[src/rtl/superscalar_ctrl_decode_if.sv]
// Bundle-in / decoded-bundle-out handshake bus for superscalar_ctrl_decode.
// The master side feeds opcodes and takes results; the slave side is the decoder.
interface superscalar_ctrl_decode_if #(
  parameter int LANES = 2,
  parameter int OPC_W = 4
);
  logic                   in_valid;
  logic                   in_ready;
  logic [LANES-1:0]       in_lane_vld;
  logic [LANES*OPC_W-1:0] in_opcode;
  logic                   out_valid;
  logic                   out_ready;
  logic [LANES-1:0]       out_lane_vld;
  logic [LANES*16-1:0]    out_ctrl;
  logic [LANES-1:0]       out_illegal;

  modport master (
    output in_valid, in_lane_vld, in_opcode, out_ready,
    input  in_ready, out_valid, out_lane_vld, out_ctrl, out_illegal
  );

  modport slave (
    input  in_valid, in_lane_vld, in_opcode, out_ready,
    output in_ready, out_valid, out_lane_vld, out_ctrl, out_illegal
  );
endinterface

[src/rtl/superscalar_ctrl_decode.sv]
// Multi-lane opcode decoder with registered output and one-entry skid buffer.
// Latency 1 cycle; in_ready drops only when the skid entry is occupied.
module superscalar_ctrl_decode #(
  parameter int LANES           = 2,
  parameter int OPC_W           = 4,
  parameter int SQUASH_AFTER_BR = 1
) (
  input  logic                     clk,
  input  logic                     reset,
  input  logic                     flush,
  superscalar_ctrl_decode_if.slave bus
);

  typedef struct packed {
    logic [LANES-1:0]    lane_vld;
    logic [LANES*16-1:0] ctrl;
    logic [LANES-1:0]    illegal;
  } bundle_t;

  function automatic logic [15:0] decode_ctrl(input logic [3:0] op);
    logic [15:0] c;
    case (op)
      4'h1:    c = 16'h4001;
      4'h2:    c = 16'h4002;
      4'h3:    c = 16'h4004;
      4'h4:    c = 16'h4008;
      4'h5:    c = 16'h0010;
      4'h6:    c = 16'h0020;
      4'h7:    c = 16'h4040;
      4'h8:    c = 16'h4080;
      4'h9:    c = 16'h4100;
      4'hA:    c = 16'h4200;
      4'hB:    c = 16'h4400;
      4'hC:    c = 16'h8000;
      4'hD:    c = 16'h4800;
      4'hE:    c = 16'h1000;
      4'hF:    c = 16'h2000;
      default: c = 16'h0000;
    endcase
    return c;
  endfunction

  function automatic logic is_branch(input logic [3:0] op);
    return (op == 4'hC) || (op == 4'hE) || (op == 4'hF);
  endfunction

  logic [OPC_W-1:0] w_op [LANES];
  bundle_t          w_dec;
  logic             w_br_seen;
  logic             w_accept;
  logic             w_fire;

  bundle_t r_or;
  bundle_t r_sk;
  logic    r_or_vld;
  logic    r_sk_vld;

  for (genvar g = 0; g < LANES; g++) begin : g_op
    assign w_op[g] = bus.in_opcode[g*OPC_W +: OPC_W];
  end

  // Walk lanes oldest-first; once a legal branch is seen, younger lanes stay zero.
  always_comb begin
    w_dec     = '0;
    w_br_seen = 1'b0;
    for (int i = 0; i < LANES; i++) begin
      if (bus.in_lane_vld[i]) begin
        if ((w_op[i] >> 4) != '0) begin
          w_dec.illegal[i] = 1'b1;
        end else if (!w_br_seen) begin
          w_dec.lane_vld[i]        = 1'b1;
          w_dec.ctrl[i*16 +: 16]   = decode_ctrl(w_op[i][3:0]);
          if ((SQUASH_AFTER_BR != 0) && is_branch(w_op[i][3:0])) begin
            w_br_seen = 1'b1;
          end
        end
      end
    end
  end

  assign w_accept = bus.in_valid && !r_sk_vld;
  assign w_fire   = r_or_vld && bus.out_ready;

  always_ff @(posedge clk) begin
    if (reset) begin
      r_or_vld <= 1'b0;
      r_sk_vld <= 1'b0;
      r_or     <= '0;
      r_sk     <= '0;
    end else if (flush) begin
      r_or_vld <= 1'b0;
      r_sk_vld <= 1'b0;
    end else if (w_fire) begin
      // With SK occupied in_ready is low, so no accept can race the refill.
      if (r_sk_vld) begin
        r_or     <= r_sk;
        r_or_vld <= 1'b1;
        r_sk_vld <= 1'b0;
      end else if (w_accept) begin
        r_or     <= w_dec;
        r_or_vld <= 1'b1;
      end else begin
        r_or_vld <= 1'b0;
      end
    end else if (w_accept) begin
      if (!r_or_vld) begin
        r_or     <= w_dec;
        r_or_vld <= 1'b1;
      end else begin
        r_sk     <= w_dec;
        r_sk_vld <= 1'b1;
      end
    end
  end

  assign bus.in_ready     = !r_sk_vld;
  assign bus.out_valid    = r_or_vld;
  assign bus.out_lane_vld = r_or.lane_vld;
  assign bus.out_ctrl     = r_or.ctrl;
  assign bus.out_illegal  = r_or.illegal;

endmodule

[src/flat_wrapper.sv]
// flat-port wrapper written by rule: the top's interface ports become plain ports
module superscalar_ctrl_decode_flat 
#(
  parameter int LANES           = 2,
  parameter int OPC_W           = 4,
  parameter int SQUASH_AFTER_BR = 1
)
  (clk, reset, flush, bus_in_valid, bus_in_lane_vld, bus_in_opcode, bus_out_ready, bus_in_ready, bus_out_valid, bus_out_lane_vld, bus_out_ctrl, bus_out_illegal);
  superscalar_ctrl_decode_if #(.LANES(LANES), .OPC_W(OPC_W)) bus_i ();
  input  logic clk;
  input  logic reset;
  input  logic flush;
  input wire logic [$bits(bus_i.in_valid)-1:0] bus_in_valid;
  input wire logic [$bits(bus_i.in_lane_vld)-1:0] bus_in_lane_vld;
  input wire logic [$bits(bus_i.in_opcode)-1:0] bus_in_opcode;
  input wire logic [$bits(bus_i.out_ready)-1:0] bus_out_ready;
  output wire logic [$bits(bus_i.in_ready)-1:0] bus_in_ready;
  output wire logic [$bits(bus_i.out_valid)-1:0] bus_out_valid;
  output wire logic [$bits(bus_i.out_lane_vld)-1:0] bus_out_lane_vld;
  output wire logic [$bits(bus_i.out_ctrl)-1:0] bus_out_ctrl;
  output wire logic [$bits(bus_i.out_illegal)-1:0] bus_out_illegal;
  assign bus_i.in_valid = bus_in_valid;
  assign bus_i.in_lane_vld = bus_in_lane_vld;
  assign bus_i.in_opcode = bus_in_opcode;
  assign bus_i.out_ready = bus_out_ready;
  assign bus_in_ready = bus_i.in_ready;
  assign bus_out_valid = bus_i.out_valid;
  assign bus_out_lane_vld = bus_i.out_lane_vld;
  assign bus_out_ctrl = bus_i.out_ctrl;
  assign bus_out_illegal = bus_i.out_illegal;
  superscalar_ctrl_decode #(.LANES(LANES), .OPC_W(OPC_W), .SQUASH_AFTER_BR(SQUASH_AFTER_BR)) u_core (.clk(clk), .reset(reset), .flush(flush), .bus(bus_i));
endmodule
[config.mk]
export PLATFORM = asap7
export DESIGN_NAME = superscalar_ctrl_decode_flat
export DESIGN_NICKNAME = d
export VERILOG_FILES = /design/src/rtl/superscalar_ctrl_decode_if.sv /design/src/rtl/superscalar_ctrl_decode.sv /design/src/flat_wrapper.sv
export SDC_FILE = /design/constraint.sdc
export NUM_CORES = 1
export LEC_CHECK = 0
export BUFFER_PORTS_ARGS = -buffer_cell BUFx4_ASAP7_75t_R
export CAP_MARGIN = 15
export CORE_UTILIZATION = 45
export CORNER = BC
export DETAILED_ROUTE_END_ITERATION = 16
export PLACE_DENSITY_LB_ADDON = 0.25
export SYNTH_ARGS = -nofsm -noshare
export SYNTH_HDL_FRONTEND = slang
export SYNTH_SLANG_ARGS = --single-unit
[constraint.sdc]
# times in ps, capacitances in fF
create_clock -name clk -period 243 [get_ports clk]
set_input_delay 48.6 -clock clk [delete_from_list [all_inputs] [get_ports clk]]
set_output_delay 48.6 -clock clk [all_outputs]
set_load 10 [all_outputs]
## After elaboration in Yosys (flattened, before gate mapping)

Memories as Yosys holds them, arrays and structs flattened.
Cells that the tools add are included.
Widths: inputs -> output; s select.

| cells by class | value |
|---|---|
| equality and inequality tests | 4 |
| multiplexer cells | 17 |
| bitwise operators | 2 |
| reduce and logical (&&, ||, !) cells | 12 |

Operator list:

| kind | number |
|---|---|
| $mux 36 | 5 |
| $mux 16 | 3 |
| $eq 4x4->1 const B | 3 |
| $mux 1 | 9 |
| $reduce_and 4->1 | 2 |
| $reduce_bool 2->1 | 2 |
| $reduce_or 3->1 | 1 |
| $logic_and 1x1->1 | 2 |
| $logic_or 1x1->1 | 2 |
| $ne 2x1->1 const B | 1 |
| $not 1->1 | 2 |
| $reduce_and 2->1 | 1 |
| $reduce_or 2->1 | 1 |
| $logic_not 1->1 | 1 |

| storage, ports and cells | value |
|---|---|
| register bits after elaboration | 72 |
| memory bits (read-only) | 512 |
| input port bits | 15 |
| output and inout port bits | 38 |
| word-level logic and storage cells | 44 |
| memories kept | 2 |

Memories:

| name | depth | bits a word | rd ports | clocked after Yosys merged registers in | wr ports | RTL line | text |
|---|---|---|---|---|---|---|---|
| (name not given) | 16 | 16 | 1 | 0 | 0 | superscalar_ctrl_decode.sv:22 | `case (op)` |
| (name not given) | 16 | 16 | 1 | 0 | 0 | superscalar_ctrl_decode.sv:22 |  |

## Depth between registers and ports, before layout

Gate-level depths: netlist (run 1).

| depth | value |
|---|---|
| depth after elaboration | 10 |
| gate-level depth with buffers | 7 |
| gate-level depth less buffers | 5 |

## Worst setup path after synthesis (run 1)

Ideal clock, no wire load.

| timing | value |
|---|---|
| path type | reg2reg |
| start | register u_core.r_sk_vld |
| end | register u_core.r_sk[21] in the netlist's numbering |
| setup time | 15.0 ps |
| arrival time | 215.1 ps |
| data required time | 228.0 ps |
| path slack | 12.9 ps |
| stages on the path, launching flop included | 8 |
| path buffers | 2 |
| clock period less this slack | 230.1 ps |
| cell sequence | DFFHQNx1 -> BUFx3 -> NAND2x1 -> OR4x1 -> BUFx3 -> OR3x1 -> OAI22x1 -> AND2x2 |

| between the ends | value |
|---|---|
| cells in the longest elaborated chain, start to end | 3 |

Ends and longest elaborated chain:

| element | RTL line | text |
|---|---|---|
| start, declared | superscalar_ctrl_decode.sv:56 | `logic r_sk_vld;` |
| start signal, assigned | superscalar_ctrl_decode.sv:87 | `r_sk_vld <= 1'b0;` |
| start signal, assigned | superscalar_ctrl_decode.sv:92 | `r_sk_vld <= 1'b0;` |
| start signal, assigned | superscalar_ctrl_decode.sv:98 | `r_sk_vld <= 1'b0;` |
| $logic_not 1->1 | superscalar_ctrl_decode.sv:81 | `assign w_accept = bus.in_valid && !r_sk_vld;` |
| $logic_and 1x1->1 | superscalar_ctrl_decode.sv:81 |  |
| $reduce_and 4->1 (no line) | - |  |
| end signal, assigned | superscalar_ctrl_decode.sv:110 | `r_sk <= w_dec;` |
| end, declared | superscalar_ctrl_decode.sv:54 | `bundle_t r_sk;` |

Every way passes these cells.
A chain may end at the register's enable or synchronous reset.

## Worst setup path after layout (run 1)

| timing | value |
|---|---|
| start | register u_core.r_sk_vld |
| end | register u_core.r_or, in the netlist u_core.bus.out_ctrl[18] |

| between the ends | value |
|---|---|
| cells in the longest elaborated chain, start to end | 4 |
| elaborated cells on any way between the ends | 7 |
| classes of those cells | mux (2); reduce/logical (5) |

Ends and longest elaborated chain:

| element | RTL line | text |
|---|---|---|
| $logic_not 1->1 | superscalar_ctrl_decode.sv:81 |  |
| $logic_and 1x1->1 | superscalar_ctrl_decode.sv:81 |  |
| $reduce_bool 2->1 (no line) | - |  |
| $reduce_and 4->1 (no line) | - |  |
| end signal, assigned | superscalar_ctrl_decode.sv:96 | `r_or <= r_sk;` |
| end signal, assigned | superscalar_ctrl_decode.sv:100 | `r_or <= w_dec;` |
| end signal, assigned | superscalar_ctrl_decode.sv:107 | `r_or <= w_dec;` |
| end, declared | superscalar_ctrl_decode.sv:53 | `bundle_t r_or;` |

Several ways; a longest one is shown, not always the timed one.

==> results of run 1 <==
## synthesized netlist by cell type
master	number
AND2x2_ASAP7_75t_R	16
AND3x1_ASAP7_75t_R	1
AND4x1_ASAP7_75t_R	1
AND5x1_ASAP7_75t_R	1
AO21x1_ASAP7_75t_R	10
AO221x1_ASAP7_75t_R	5
AO32x1_ASAP7_75t_R	7
AOI211x1_ASAP7_75t_R	39
AOI21x1_ASAP7_75t_R	5
AOI221x1_ASAP7_75t_R	1
BUFx2_ASAP7_75t_R	28
BUFx3_ASAP7_75t_R	4
BUFx6f_ASAP7_75t_R	2
DFFHQNx1_ASAP7_75t_R	70
INVx1_ASAP7_75t_R	57
INVx2_ASAP7_75t_R	1
NAND2x1_ASAP7_75t_R	15
NAND3x2_ASAP7_75t_R	1
NOR2x1_ASAP7_75t_R	14
OA211x2_ASAP7_75t_R	33
OA21x2_ASAP7_75t_R	17
OA22x2_ASAP7_75t_R	4
OA31x2_ASAP7_75t_R	1
OAI22x1_ASAP7_75t_R	8
OR2x2_ASAP7_75t_R	5
OR3x1_ASAP7_75t_R	20
OR3x2_ASAP7_75t_R	3
OR4x1_ASAP7_75t_R	15
OR5x1_ASAP7_75t_R	4
TIELOx1_ASAP7_75t_R	1
## per-layer routing
layer | up-vias | track usage [%]
M1 | 1466 | -
M2 | 2066 | 18.62
M3 | 199 | 14.37
M4 | 38 | 2.040
M5 | 0 | 3.110
M6 | 0 | 0
M7 | - | 0
## flip-flops by register name (all words and copies together) (netlist names)
name / count
u_core.r_sk: 34
u_core.bus.out_ctrl: 32
u_core.bus.out_lane_vld: 2
u_core.bus.out_valid: 1
u_core.r_sk_vld: 1
## how the worst max path moves through the flow
stage	from	slack (ps)	endpoint	depth (start not counted)
after floorplan	u_core.r_sk_vld	13	u_core.r_sk[21]	7
after global placement	bus_in_opcode[3]	29	u_core.bus.out_ctrl[26]	6
after detailed placement	bus_in_opcode[3]	28	u_core.bus.out_ctrl[25]	6
after CTS	u_core.bus.out_valid	35	u_core.bus.out_ctrl[5]	5
after global routing	u_core.bus.out_valid	22	u_core.bus.out_ctrl[18]	5
final	u_core.r_sk_vld	33	u_core.bus.out_ctrl[18]	6
## power breakdown
group / internal, mW / switching [mW]
clock network: 0.151 / 0.146
logic: 0.0688 / 0.122
registers: 0.456 / 0.0108
## cells by family after synthesis
family	Yosys count
other	1
buffers and inverters	92
AND/OR/NAND/NOR	96
AO/OA/AOI/OAI	130
flip-flops	70
## cell type report
class / instances / area share (%)
Clock buffer: 15 / 2.684
Inverter: 58 / 4.270
Multi-Input combinational cell: 226 / 44.53
Sequential cell: 70 / 34.16
Tie cell: 2 / 0.1464
Tap cell: 78 / 3.807
Timing Repair Buffer: 62 / 10.40
==> run summary, run 1 <==
For this block, the routed nets add up to 1.012 mm of wire. Summing all flip-flop and latch instances after layout gives 20.41 sq um. The run gives 4753 MHz as the peak clock frequency supported by timing. For the pin with the worst max-slew slack, the measured transition is 91.02 ps.

Dominant combinational cell family by area after synthesis: compound AO/OA/AOI/OAI gates. The portion of synthesized cell area occupied by the leading cell type is 39.03%, and the M4 wire length is 84 um. The final setup slack of the worst path was 32.63 ps; the cell count of the worst hold path was 2. The signal on the critical path passes through INVx1 > AND3x1 > BUFx3 > OR5x1 > OA211x2 > AOI211x1.

On the critical path, the stage with the largest delay is an instance of DFFHQNx1_ASAP7_75t_R. The yosys synthesis warning count was 1; the clock sink count was 70. Total of endpoints with negative setup slack in the final report: 0. The run gives 58.15 sq um as the total placed instance area.

53 I/O pins were placed. Setup repair after global routing left no endpoint under its margin. The core footprint is 113.2 sq um, and the power density over cell area is 15970 mW/mm^2.

The number of hold-slack violations in the final timing report came out at 0. The endpoint identified for the worst register-to-register timing path is u_core.bus.out_ctrl[18]. The logs give 7.752% for the total track usage and 0 for the final global-route overflow total.

Cell type contributing the most total cell area after synthesis: DFFHQNx1_ASAP7_75t_R. Clock skew on the completed layout was measured at 2.471 ps. The library cell used most frequently in the layout, excluding fill and tap cells, is DFFHQNx1_ASAP7_75t_R. The max-slew violation count is 0. After detailed routing, the average wire length per cell comes to 1.980 um. The first routing iteration left 136 violations.

For the worst setup path, the data arrival time is 243 ps. For the routability congestion estimate, the log shows 0.5551. Together, buffers and inverters on the worst path number 2.

The flop and latch count out of synthesis is 70, and the number of vias per cell is 7.376. The worst hold path begins at flush. The data required time of the critical path is 276 ps.

Before CTS, the worst setup slack after placement is 28.02 ps. The path with the worst hold slack has its endpoint at u_core.bus.out_valid. 0 antenna diodes ended up in the layout.

In the routed design, unresolved DRC markers number 0. Buffers placed on the I/O ports in this run total 50. In this design, the stage delay of the slowest critical-path cell is 61 ps. The maximum root-to-sink buffer count was 2. The fraction of final layout cells with drive strength greater than 1 works out to 36.49%. For the worst flop-to-flop path, the logic depth is 6. Xor/xnor share of the synthesized area: 0%. Post-cts repair resize count: 0.

The layout-stage area growth over the synthesis result was 14.25%; the number of optimization iterations in the first detailed-route pass was 3. The floorplan step defined a die boundary enclosing 163.3 sq um. The filler cells instantiated in the layout total 605. The setup path with the least slack is of type register to register. Entering global routing, the biggest net connects 36 pins. The completed layout was analyzed and its total power is 0.9542 mW. The finished layout holds 511 standard cells, fillers aside.

After synthesis, the cell types taking the most area are DFFHQNx1_ASAP7_75t_R 39%, AOI211x1_ASAP7_75t_R 13%, OA211x2_ASAP7_75t_R 7.4%. Wire length on M2: 429 um. In this run, placement finished with an instance count of 496. The run gives 52.80% as the final cell utilization of the core. The library cells used most frequently in the layout, excluding fill and tap cells, are 70 x DFFHQNx1_ASAP7_75t_R, 59 x BUFx4_ASAP7_75t_R, 57 x INVx1_ASAP7_75t_R, 39 x AOI211x1_ASAP7_75t_R, 33 x OA211x2_ASAP7_75t_R. The startpoint of the most critical register-to-register path is u_core.r_sk_vld.

Count of H-tree levels built during CTS: 3. The total non-filler cell area in the finished layout came out at 59.75 sq um. Buffers inserted to repair hold after CTS numbered 0. The worst path in the final design needs a cycle of 210.4 ps, including I/O delays and setup. At the later pin of the worst-skew pair, clock insertion delay measures 46 ps. The detailed router placed 3769 vias in this run.

The tools report the TritonCTS buffer count as 9. In this design, the largest share of critical-path delay is due to flip-flops. The worst voltage drop across the vdd grid was 5.178 mV; the worst slack on hold paths was 15.50 ps. The run finished with clean final reports. Mean instance size in the synthesized netlist: 0.1344 sq um.

Summed over all failing endpoints, the final setup total negative slack is 0 ps. The first global-routing pass estimated 1.683 mm of wire. The tools report the site row count as 39. The share of the clock period used by the worst path after layout is 86.57%. M3 layer wire length in the routed design: 463 um. The post-synthesis compound-gate area fraction is 33.62%, and the fraction of the mapped netlist area in simple logic gates is 17.26%.

The startpoint type of the worst setup path is a register. TritonCTS built the clock tree. The detailed-placement wirelength estimate is 683.3 um. The highest metal layer carrying signal wires in the routed design is M5. Along the worst path, the maximum fanout reaches 30. The synthesized netlist devotes 0% of its cell area to adder and majority cells.

The cell area that synthesis handed to floorplanning was 52.30 sq um. The number of global-route vias before repair came out at 3632. The gate count of the mapped netlist was 389.

The relative slew slack was 71.55%. At the end of the flow, the number of nets in the layout was 444. The cell sitting at the root of the clock tree is a BUFx4_ASAP7_75t_R.

Reported max-cap violation count: 0. The number of distinct library cells after synthesis is 30. The die is 12.78 um wide. The height of the die works out to 12.78 um. Area occupied by multi-input gates: 26.61 sq um. The initial utilization of the core area, before any placement, comes to 46.22%. STA classifies the critical path endpoint as a register. The logs give 33 ps for the register-to-register setup slack and 33.71 nW for the static power due to leakage. The type of the most critical hold path was primary input to register. The logs give 0 for the post-detailed-route count of antenna-violating nets and 0 for the post-CTS repair timing setup buffer count. After clock tree synthesis, the clock-pin slew on the worst setup and hold paths is 16 ps. Sequential fraction of the synthesis area: 39.03%.
Note: power is estimated with default switching activity, not from simulation.
==> run 2, diff against run 1 <==
--- a/config.mk
+++ b/config.mk
@@ -7,10 +7,14 @@
 export LEC_CHECK = 0
 export BUFFER_PORTS_ARGS = -buffer_cell BUFx4_ASAP7_75t_R
 export CAP_MARGIN = 15
+export CELL_PAD_IN_SITES_DETAIL_PLACEMENT = 1
+export CELL_PAD_IN_SITES_GLOBAL_PLACEMENT = 1
+export CORE_ASPECT_RATIO = 1.75
 export CORE_UTILIZATION = 45
 export CORNER = BC
 export DETAILED_ROUTE_END_ITERATION = 16
 export PLACE_DENSITY_LB_ADDON = 0.25
+export RECOVER_POWER = 100
 export SYNTH_ARGS = -nofsm -noshare
 export SYNTH_HDL_FRONTEND = slang
 export SYNTH_SLANG_ARGS = --single-unit
==> run summary, run 2 (synthesis gave the netlist of run 1 again) <==
The site row count is 52 (+33%), and the layout-stage area growth over the synthesis result is 13.88%. The startpoint of the most critical register-to-register path was u_core.bus.out_valid. The run gives 3734 (-0.93%) as the number of vias after detailed routing.

The number of hold-slack violations in the final timing report was 0 (unchanged); the number of buffers added on ports was 50 (unchanged). The reported max-cap violation count was 0 (unchanged); the fraction of final layout cells with drive strength greater than 1 was 36.26% (-0.23 points). The height of the die came out at 16.26 um (+27%).

For the number of top-level pins, the log shows 53 (unchanged). The logs give 821.9 um (+20%) for the detailed-placement wirelength estimate and 9.031% (+1.3 points) for the total track usage. The endpoint identified for the worst register-to-register timing path is u_core.bus.out_ctrl[30]. The worst voltage drop across the vdd grid came out at 3.099 mV (-40%). The largest net degree at the start of global routing was 35 (-2.8%). The tools report the number of global-route vias before repair as 3811 (+4.9%).

Type of the most critical hold path: primary input to register. The number of optimization iterations in the first detailed-route pass came out at 4 (+1). The power density over cell area came out at 16190 mW/mm^2 (+1.4%). The tools report the routability congestion estimate as 0.5374 (-3.2%). The worst setup path is captured at a register. The count of H-tree levels built during CTS was 3 (unchanged). The library cells used most frequently in the layout, excluding fill and tap cells, are 70 x DFFHQNx1_ASAP7_75t_R, 58 x INVx1_ASAP7_75t_R, 39 x AOI211x1_ASAP7_75t_R, 39 x BUFx2_ASAP7_75t_R, 33 x OA211x2_ASAP7_75t_R. The flow ran to the end, and the final reports show no timing, DRC or antenna violations.

Final global-route overflow total: 0 (unchanged). The tools report the final cell utilization of the core as 52.37% (-0.43 points). The post-CTS repair timing setup buffer count was 0 (unchanged). Post-cts repair resize count: 0 (unchanged). The most critical setup path has its endpoint at u_core.bus.out_ctrl[30]. The run gives 70.23% (-1.3 points) as the relative slew slack. The core footprint was 113.7 sq um (+0.50%); the share of the clock period used by the worst path after layout was 89.53% (+3.0 points). The tools report the first element of the critical path as u_core.bus.out_valid. For the peak clock frequency supported by timing, the log shows 4596 MHz (-3.3%).

The per-cell routed wire length is 2.145 um (+8.3%). The number of vias per cell was 6.953 (-5.7%); the static power due to leakage was 32.60 nW (-3.3%). The max-slew violation count was 0 (unchanged); the total of endpoints with negative setup slack in the final report was 0 (unchanged). Final antenna diode count: 0 (unchanged). The M4 wire length was 53 um (-37%). For the register-to-register setup slack, the log shows 25 ps (-7 ps). The iteration-0 DRC count of the detailed router was 104 (-24%); the flip-flop count of the largest register, all copies and words added was 34 (unchanged).

For the maximum root-to-sink buffer count, the log shows 2 (unchanged). The actual slew at the worst max-slew pin was 95.26 ps (+4.232 ps). The clock sink count is 70 (unchanged).

The worst setup path category was register to register. The chip width is 10.15 um (-21%), and the starting utilization of the core area is 45.99% (-0.23 points). The minimum clock period is 217.6 ps (+7.185 ps). The tools report the final routed DRC violation total as 0 (unchanged). The final setup skew is 3.134 ps (+0.6625 ps).

Area of the die: 165.0 sq um (+1.0%). Wire length on M2: 376 um (-12%). The highest net fanout along the worst path is 34 (+13%), and the total of hold buffers inserted after clock tree synthesis is 0 (unchanged). The M3 layer wire length in the routed design was 672 um (+45%). The number of cells on the worst reg-to-reg path is 6 (unchanged). The source-to-sink clock delay at the later pin of the worst-skew pair is 47 ps (about the same). More flip-flops sit in one register than any other, and that register is u_core.r_sk.

The logs give 445 (+0.23%) for the net count of the finished layout and 0 (unchanged) for the post-detailed-route count of antenna-violating nets. After detailed routing, no signal wire sits above M5. The final wirelength is 1.152 mm (+14%). The data required time of the critical path is 277 ps (about the same), and the total placed instance area is 58.99 sq um (+1.5%). Final sum of negative setup slack: 0 ps (unchanged). In this run the clock root is driven by a BUFx4_ASAP7_75t_R. Worst slack on hold paths: 14.24 ps (-1.254 ps).

The total non-filler cell area in the finished layout was 59.56 sq um (-0.32%); the TritonCTS buffer count was 9 (unchanged). TritonCTS built the clock tree. The arrival time at the worst endpoint is 251 ps (+9 ps). Setup repair after global routing left no endpoint under its margin. Leaving out fill and tap cells, the most frequent cell in the layout is DFFHQNx1_ASAP7_75t_R. The tools report the startpoint type of the worst setup path as a register. The run gives 1.870 mm (+11%) as the global-route wire length before repair.

The CTS clock-pin slew for the worst setup and hold paths was 17 ps (about the same).
[run 2: cell types whose count changed in the layout (fill, tap and decap cells not counted)]
cell,change
BUFx12_ASAP7_75t_R,+1
BUFx2_ASAP7_75t_R,+36
INVx1_ASAP7_75t_R,+1
BUFx4_ASAP7_75t_R,-36
INVx2_ASAP7_75t_R,-1
BUFx4f_ASAP7_75t_R,-1
[run 2: cell type report]
cell class / count / area (sq um)
clock buffers: 14 / 1.648
fillers: 781 / 54.16
inverters: 58 / 2.537
multi-input cells: 226 / 26.61
flip-flops and latches: 70 / 20.41
well taps: 104 / 3.033
tie cells: 2 / 0.08748
repair buffers: 63 / 5.234
[run 2: how the worst min path moves through the flow]
stage                                from                    to  slack, ps  cells after the start
after floorplan           u_core.r_sk[10]       u_core.r_sk[10]         38                      1
after CTS                           flush  u_core.bus.out_valid         13                      2
final                               flush  u_core.bus.out_valid         14                      2
after global placement    u_core.r_sk[13]       u_core.r_sk[13]         39                      1
after global routing                flush  u_core.bus.out_valid         13                      2
after detailed placement   u_core.r_sk[6]        u_core.r_sk[6]         39                      1
[run 2: critical path, stage by stage (launching register included)]
cell	delay (ps)
DFFHQNx1_ASAP7_75t_R	53
INVx1_ASAP7_75t_R	20
NAND2x1_ASAP7_75t_R	20
AOI221x1_ASAP7_75t_R	16
BUFx3_ASAP7_75t_R	37
OA211x2_ASAP7_75t_R	43
AOI211x1_ASAP7_75t_R	11
[run 2: power by group]
group          total, mW  switching, mW  internal (mW)  leakage (nW)
Clock              0.314          0.150          0.164          1.32
Sequential         0.466         0.0106          0.456          11.5
Combinational      0.185          0.125         0.0601          19.8
Total              0.965          0.285          0.679          32.6
[run 2: metal layers]
metal	vias up	global-route usage, %
M2	2076	16.51
M6	0	0
M5	0	3.490
M4	48	2.269
M1	1467	-
M7	-	0
M3	143	21.03
[run 2: through the flow]
stage               std cells  setup slack, ps  total power [mW]
global placement          523            30.44            0.6751
floorplan                 390            12.92            0.6287
CTS                       537            33.81            0.9771
detailed placement        523            27.55            0.6771
finish                    537            25.44            0.9645
global route              537            15.79            0.9867
==> run 3, diff against run 2 <==
--- a/config.mk
+++ b/config.mk
@@ -10,6 +10,7 @@
 export CELL_PAD_IN_SITES_DETAIL_PLACEMENT = 1
 export CELL_PAD_IN_SITES_GLOBAL_PLACEMENT = 1
 export CORE_ASPECT_RATIO = 1.75
+export CORE_MARGIN = 2
 export CORE_UTILIZATION = 45
 export CORNER = BC
 export DETAILED_ROUTE_END_ITERATION = 16
==> run summary, run 3 (synthesis gave the netlist of run 1 again) <==
For the peak clock frequency supported by timing, the log shows 4549 MHz (-1.0%). The max-slew violation count came out at 0 (unchanged). The power density over cell area was 16150 mW/mm^2 (-0.30%); the total track usage was 6.541% (-2.5 points).

The tools report the final wirelength as 1.188 mm (+3.1%). The layout-stage area growth over the synthesis result is 13.83% (about the same). The routability congestion estimate was 0.5546 (+3.2%); the highest net fanout along the worst path was 30 (-12%). The tools report the clock sink count as 70 (unchanged).

The logs give 277 ps (about the same) for the data required time of the critical path and 0 (unchanged) for the number of hold-slack violations in the final timing report. The post-detailed-route count of antenna-violating nets is 0 (unchanged). The tools report the worst voltage drop across the vdd grid as 3.520 mV (+14%). The switching power share of the total came out at 29.31% (-0.25 points). The number of buffers added on ports came out at 50 (unchanged). The per-cell routed wire length is 2.216 um (+3.3%), and the total of endpoints with negative setup slack in the final report is 0 (unchanged). In the layout the commonest cells are 70 x DFFHQNx1_ASAP7_75t_R, 58 x INVx1_ASAP7_75t_R, 39 x AOI211x1_ASAP7_75t_R, 39 x BUFx2_ASAP7_75t_R, 33 x OA211x2_ASAP7_75t_R.

The post-CTS repair timing setup buffer count was 0 (unchanged); the total of hold buffers inserted after clock tree synthesis was 0 (unchanged). The source-to-sink clock delay at the later pin of the worst-skew pair was 46 ps (about the same); the final global-route overflow total was 0 (unchanged). The combinational power share came out at 19.2% (about the same). The number of top-level pins is 53 (unchanged), and the count of H-tree levels built during CTS is 3 (unchanged). The path class of the tightest hold or removal check is primary input to register. The layout filler cell count was 792 (+1.4%). TritonCTS built the clock tree. The logs give 135 (+30%) for the iteration-0 DRC count of the detailed router and 15.93 ps (+1.686 ps) for the worst slack on hold paths. The tools report the final instance count without filler cells as 536 (-0.19%).

The final setup skew came out at 2.524 ps (-0.6096 ps). Setup repair after global routing left no endpoint under its margin. The final routed DRC violation total is 0 (unchanged), and the share of the clock period used by the worst path after layout is 90.47% (+0.94 points). More flip-flops sit in one register than any other, and that register is u_core.r_sk.

The fraction of final layout cells with drive strength greater than 1 came out at 36.11% (-0.15 points). The setup path with the least slack is of type register to register. The tools report the number of optimization iterations in the first detailed-route pass as 4 (unchanged). The chip width works out to 12.15 um (+20%). For the internal power summed over all cells, the log shows 0.6794 mW (about the same). The CTS clock-pin slew for the worst setup and hold paths was 16 ps (about the same). The minimum clock period works out to 219.8 ps (+2.287 ps). The height of the die works out to 18.26 um (+12%). The share of total power in sequential cells is 48.5% (+0.2 points). The area of the die came out at 221.9 sq um (+34%). The startpoint type of the worst setup path was a register. The tools report the arrival time at the worst endpoint as 254 ps (+2 ps). The critical path goes through INVx1 > AND3x1 > BUFx3 > OR5x1 > OA211x2 > AOI211x1. Detailed-placement wirelength estimate: 879.1 um (+7.0%).

The logs give 32.58 nW (about the same) for the static power due to leakage and 3699 (-0.94%) for the number of vias after detailed routing. The run gives 0 (unchanged) as the post-cts repair resize count. Leaving out fill and tap cells, the most frequent cell in the layout is DFFHQNx1_ASAP7_75t_R. The flip-flop count of the largest register, all copies and words added was 34 (unchanged); the number of vias per cell was 6.901 (-0.75%).

The run gives 52.70% (+0.33 points) as the final cell utilization of the core. The run gives 522 (-0.19%) as the total placed cells including tap cells. The logs give 113.0 sq um (-0.67%) for the core footprint and 1.909 mm (+2.1%) for the global-route wire length before repair. The largest net degree at the start of global routing was 35 (unchanged). The switching power summed over all nets was 0.2817 mW (-1.2%). Clock tree synthesis selected as its root buffer the cell BUFx4_ASAP7_75t_R.

The longest individual stage delay on the worst path came out at 53 ps (about the same). The relative slew slack is 75.06% (+4.8 points). The final antenna diode count is 0 (unchanged).

The run gives 444 (-0.22%) as the net count of the finished layout. The logs give 52 (unchanged) for the site row count and 0 ps (unchanged) for the final sum of negative setup slack. The worst setup path is captured at a register.

For the starting utilization of the core area, the log shows 46.30% (+0.31 points). On the critical path, the stage with the largest delay is an instance of DFFHQNx1_ASAP7_75t_R. Share of total power in the clock network: 32.3% (-0.2 points). The tools report the TritonCTS buffer count as 9 (unchanged). The tools report the number of global-route vias before repair as 3742 (-1.8%).

The maximum root-to-sink buffer count was 2 (unchanged). The flow ran to the end, and the final reports show no timing, DRC or antenna violations. The reported max-cap violation count came out at 0 (unchanged). The post-route total power is 0.9612 mW (-0.34%).

The actual slew at the worst max-slew pin is 79.82 ps (-15.44 ps).
-- run 3: worst paths after layout --
path,from,end,slack (ps),cells after the start
max reg2reg,u_core.bus.out_valid,u_core.bus.out_ctrl[17],23,6
max,u_core.bus.out_valid,u_core.bus.out_ctrl[17],23,6
min reg2reg,u_core.r_sk[6],u_core.r_sk[6],40,1
min,flush,u_core.bus.out_valid,16,2
-- run 3: per-layer routing --
| metal | up-vias | wire length, um | track usage (%) | share of wire (%) |
|---|---|---|---|---|
| M7 | - | 0 | 0 | 0 |
| M2 | 2062 | 399 | 11.83 | 34 |
| M6 | 0 | 0 | 0 | 0 |
| M4 | 42 | 58 | 1.745 | 4.9 |
| M3 | 130 | 689 | 15.45 | 58 |
| M1 | 1465 | - | - | - |
| M5 | 0 | 40 | 2.237 | 3.4 |
-- run 3: final cells by class --
class	count	area [sq um]	share of cell area, %
clock buffer	14	1.648	2.768
timing repair buffer	62	5.205	8.744
inverter	58	2.537	4.262
sequential	70	20.41	34.29
tap	104	3.033	5.094
tie	2	0.08748	0.1470
multi-input combinational	226	26.61	44.70
-- run 3: power by group through the flow --
stage / Combinational (mW) / Clock (mW) / Sequential (mW)
2_1_floorplan: 0.148 / 0 / 0.480
3_3_place_gp: 0.195 / 0 / 0.481
3_5_place_dp: 0.197 / 0 / 0.482
4_1_cts: 0.197 / 0.313 / 0.467
5_1_grt: 0.193 / 0.326 / 0.467
6_report: 0.185 / 0.310 / 0.466
-- run 3: stage by stage --
step                      setup slack (ps)  cell area, sq um
after floorplan                      12.92             52.34
after global placement               31.19             58.96
after detailed placement             28.91             58.96
after CTS                            33.76             60.61
after global routing                 18.56             59.53
final                                23.15             59.53
-- run 3: worst max-delay path: cells and delay by family (launching register included) --
kind	cells	cell delay [ps]
buffers and inverters	2	44
flip-flops	1	53
AO/OA/AOI/OAI	2	41
AND/OR/NAND/NOR	2	54
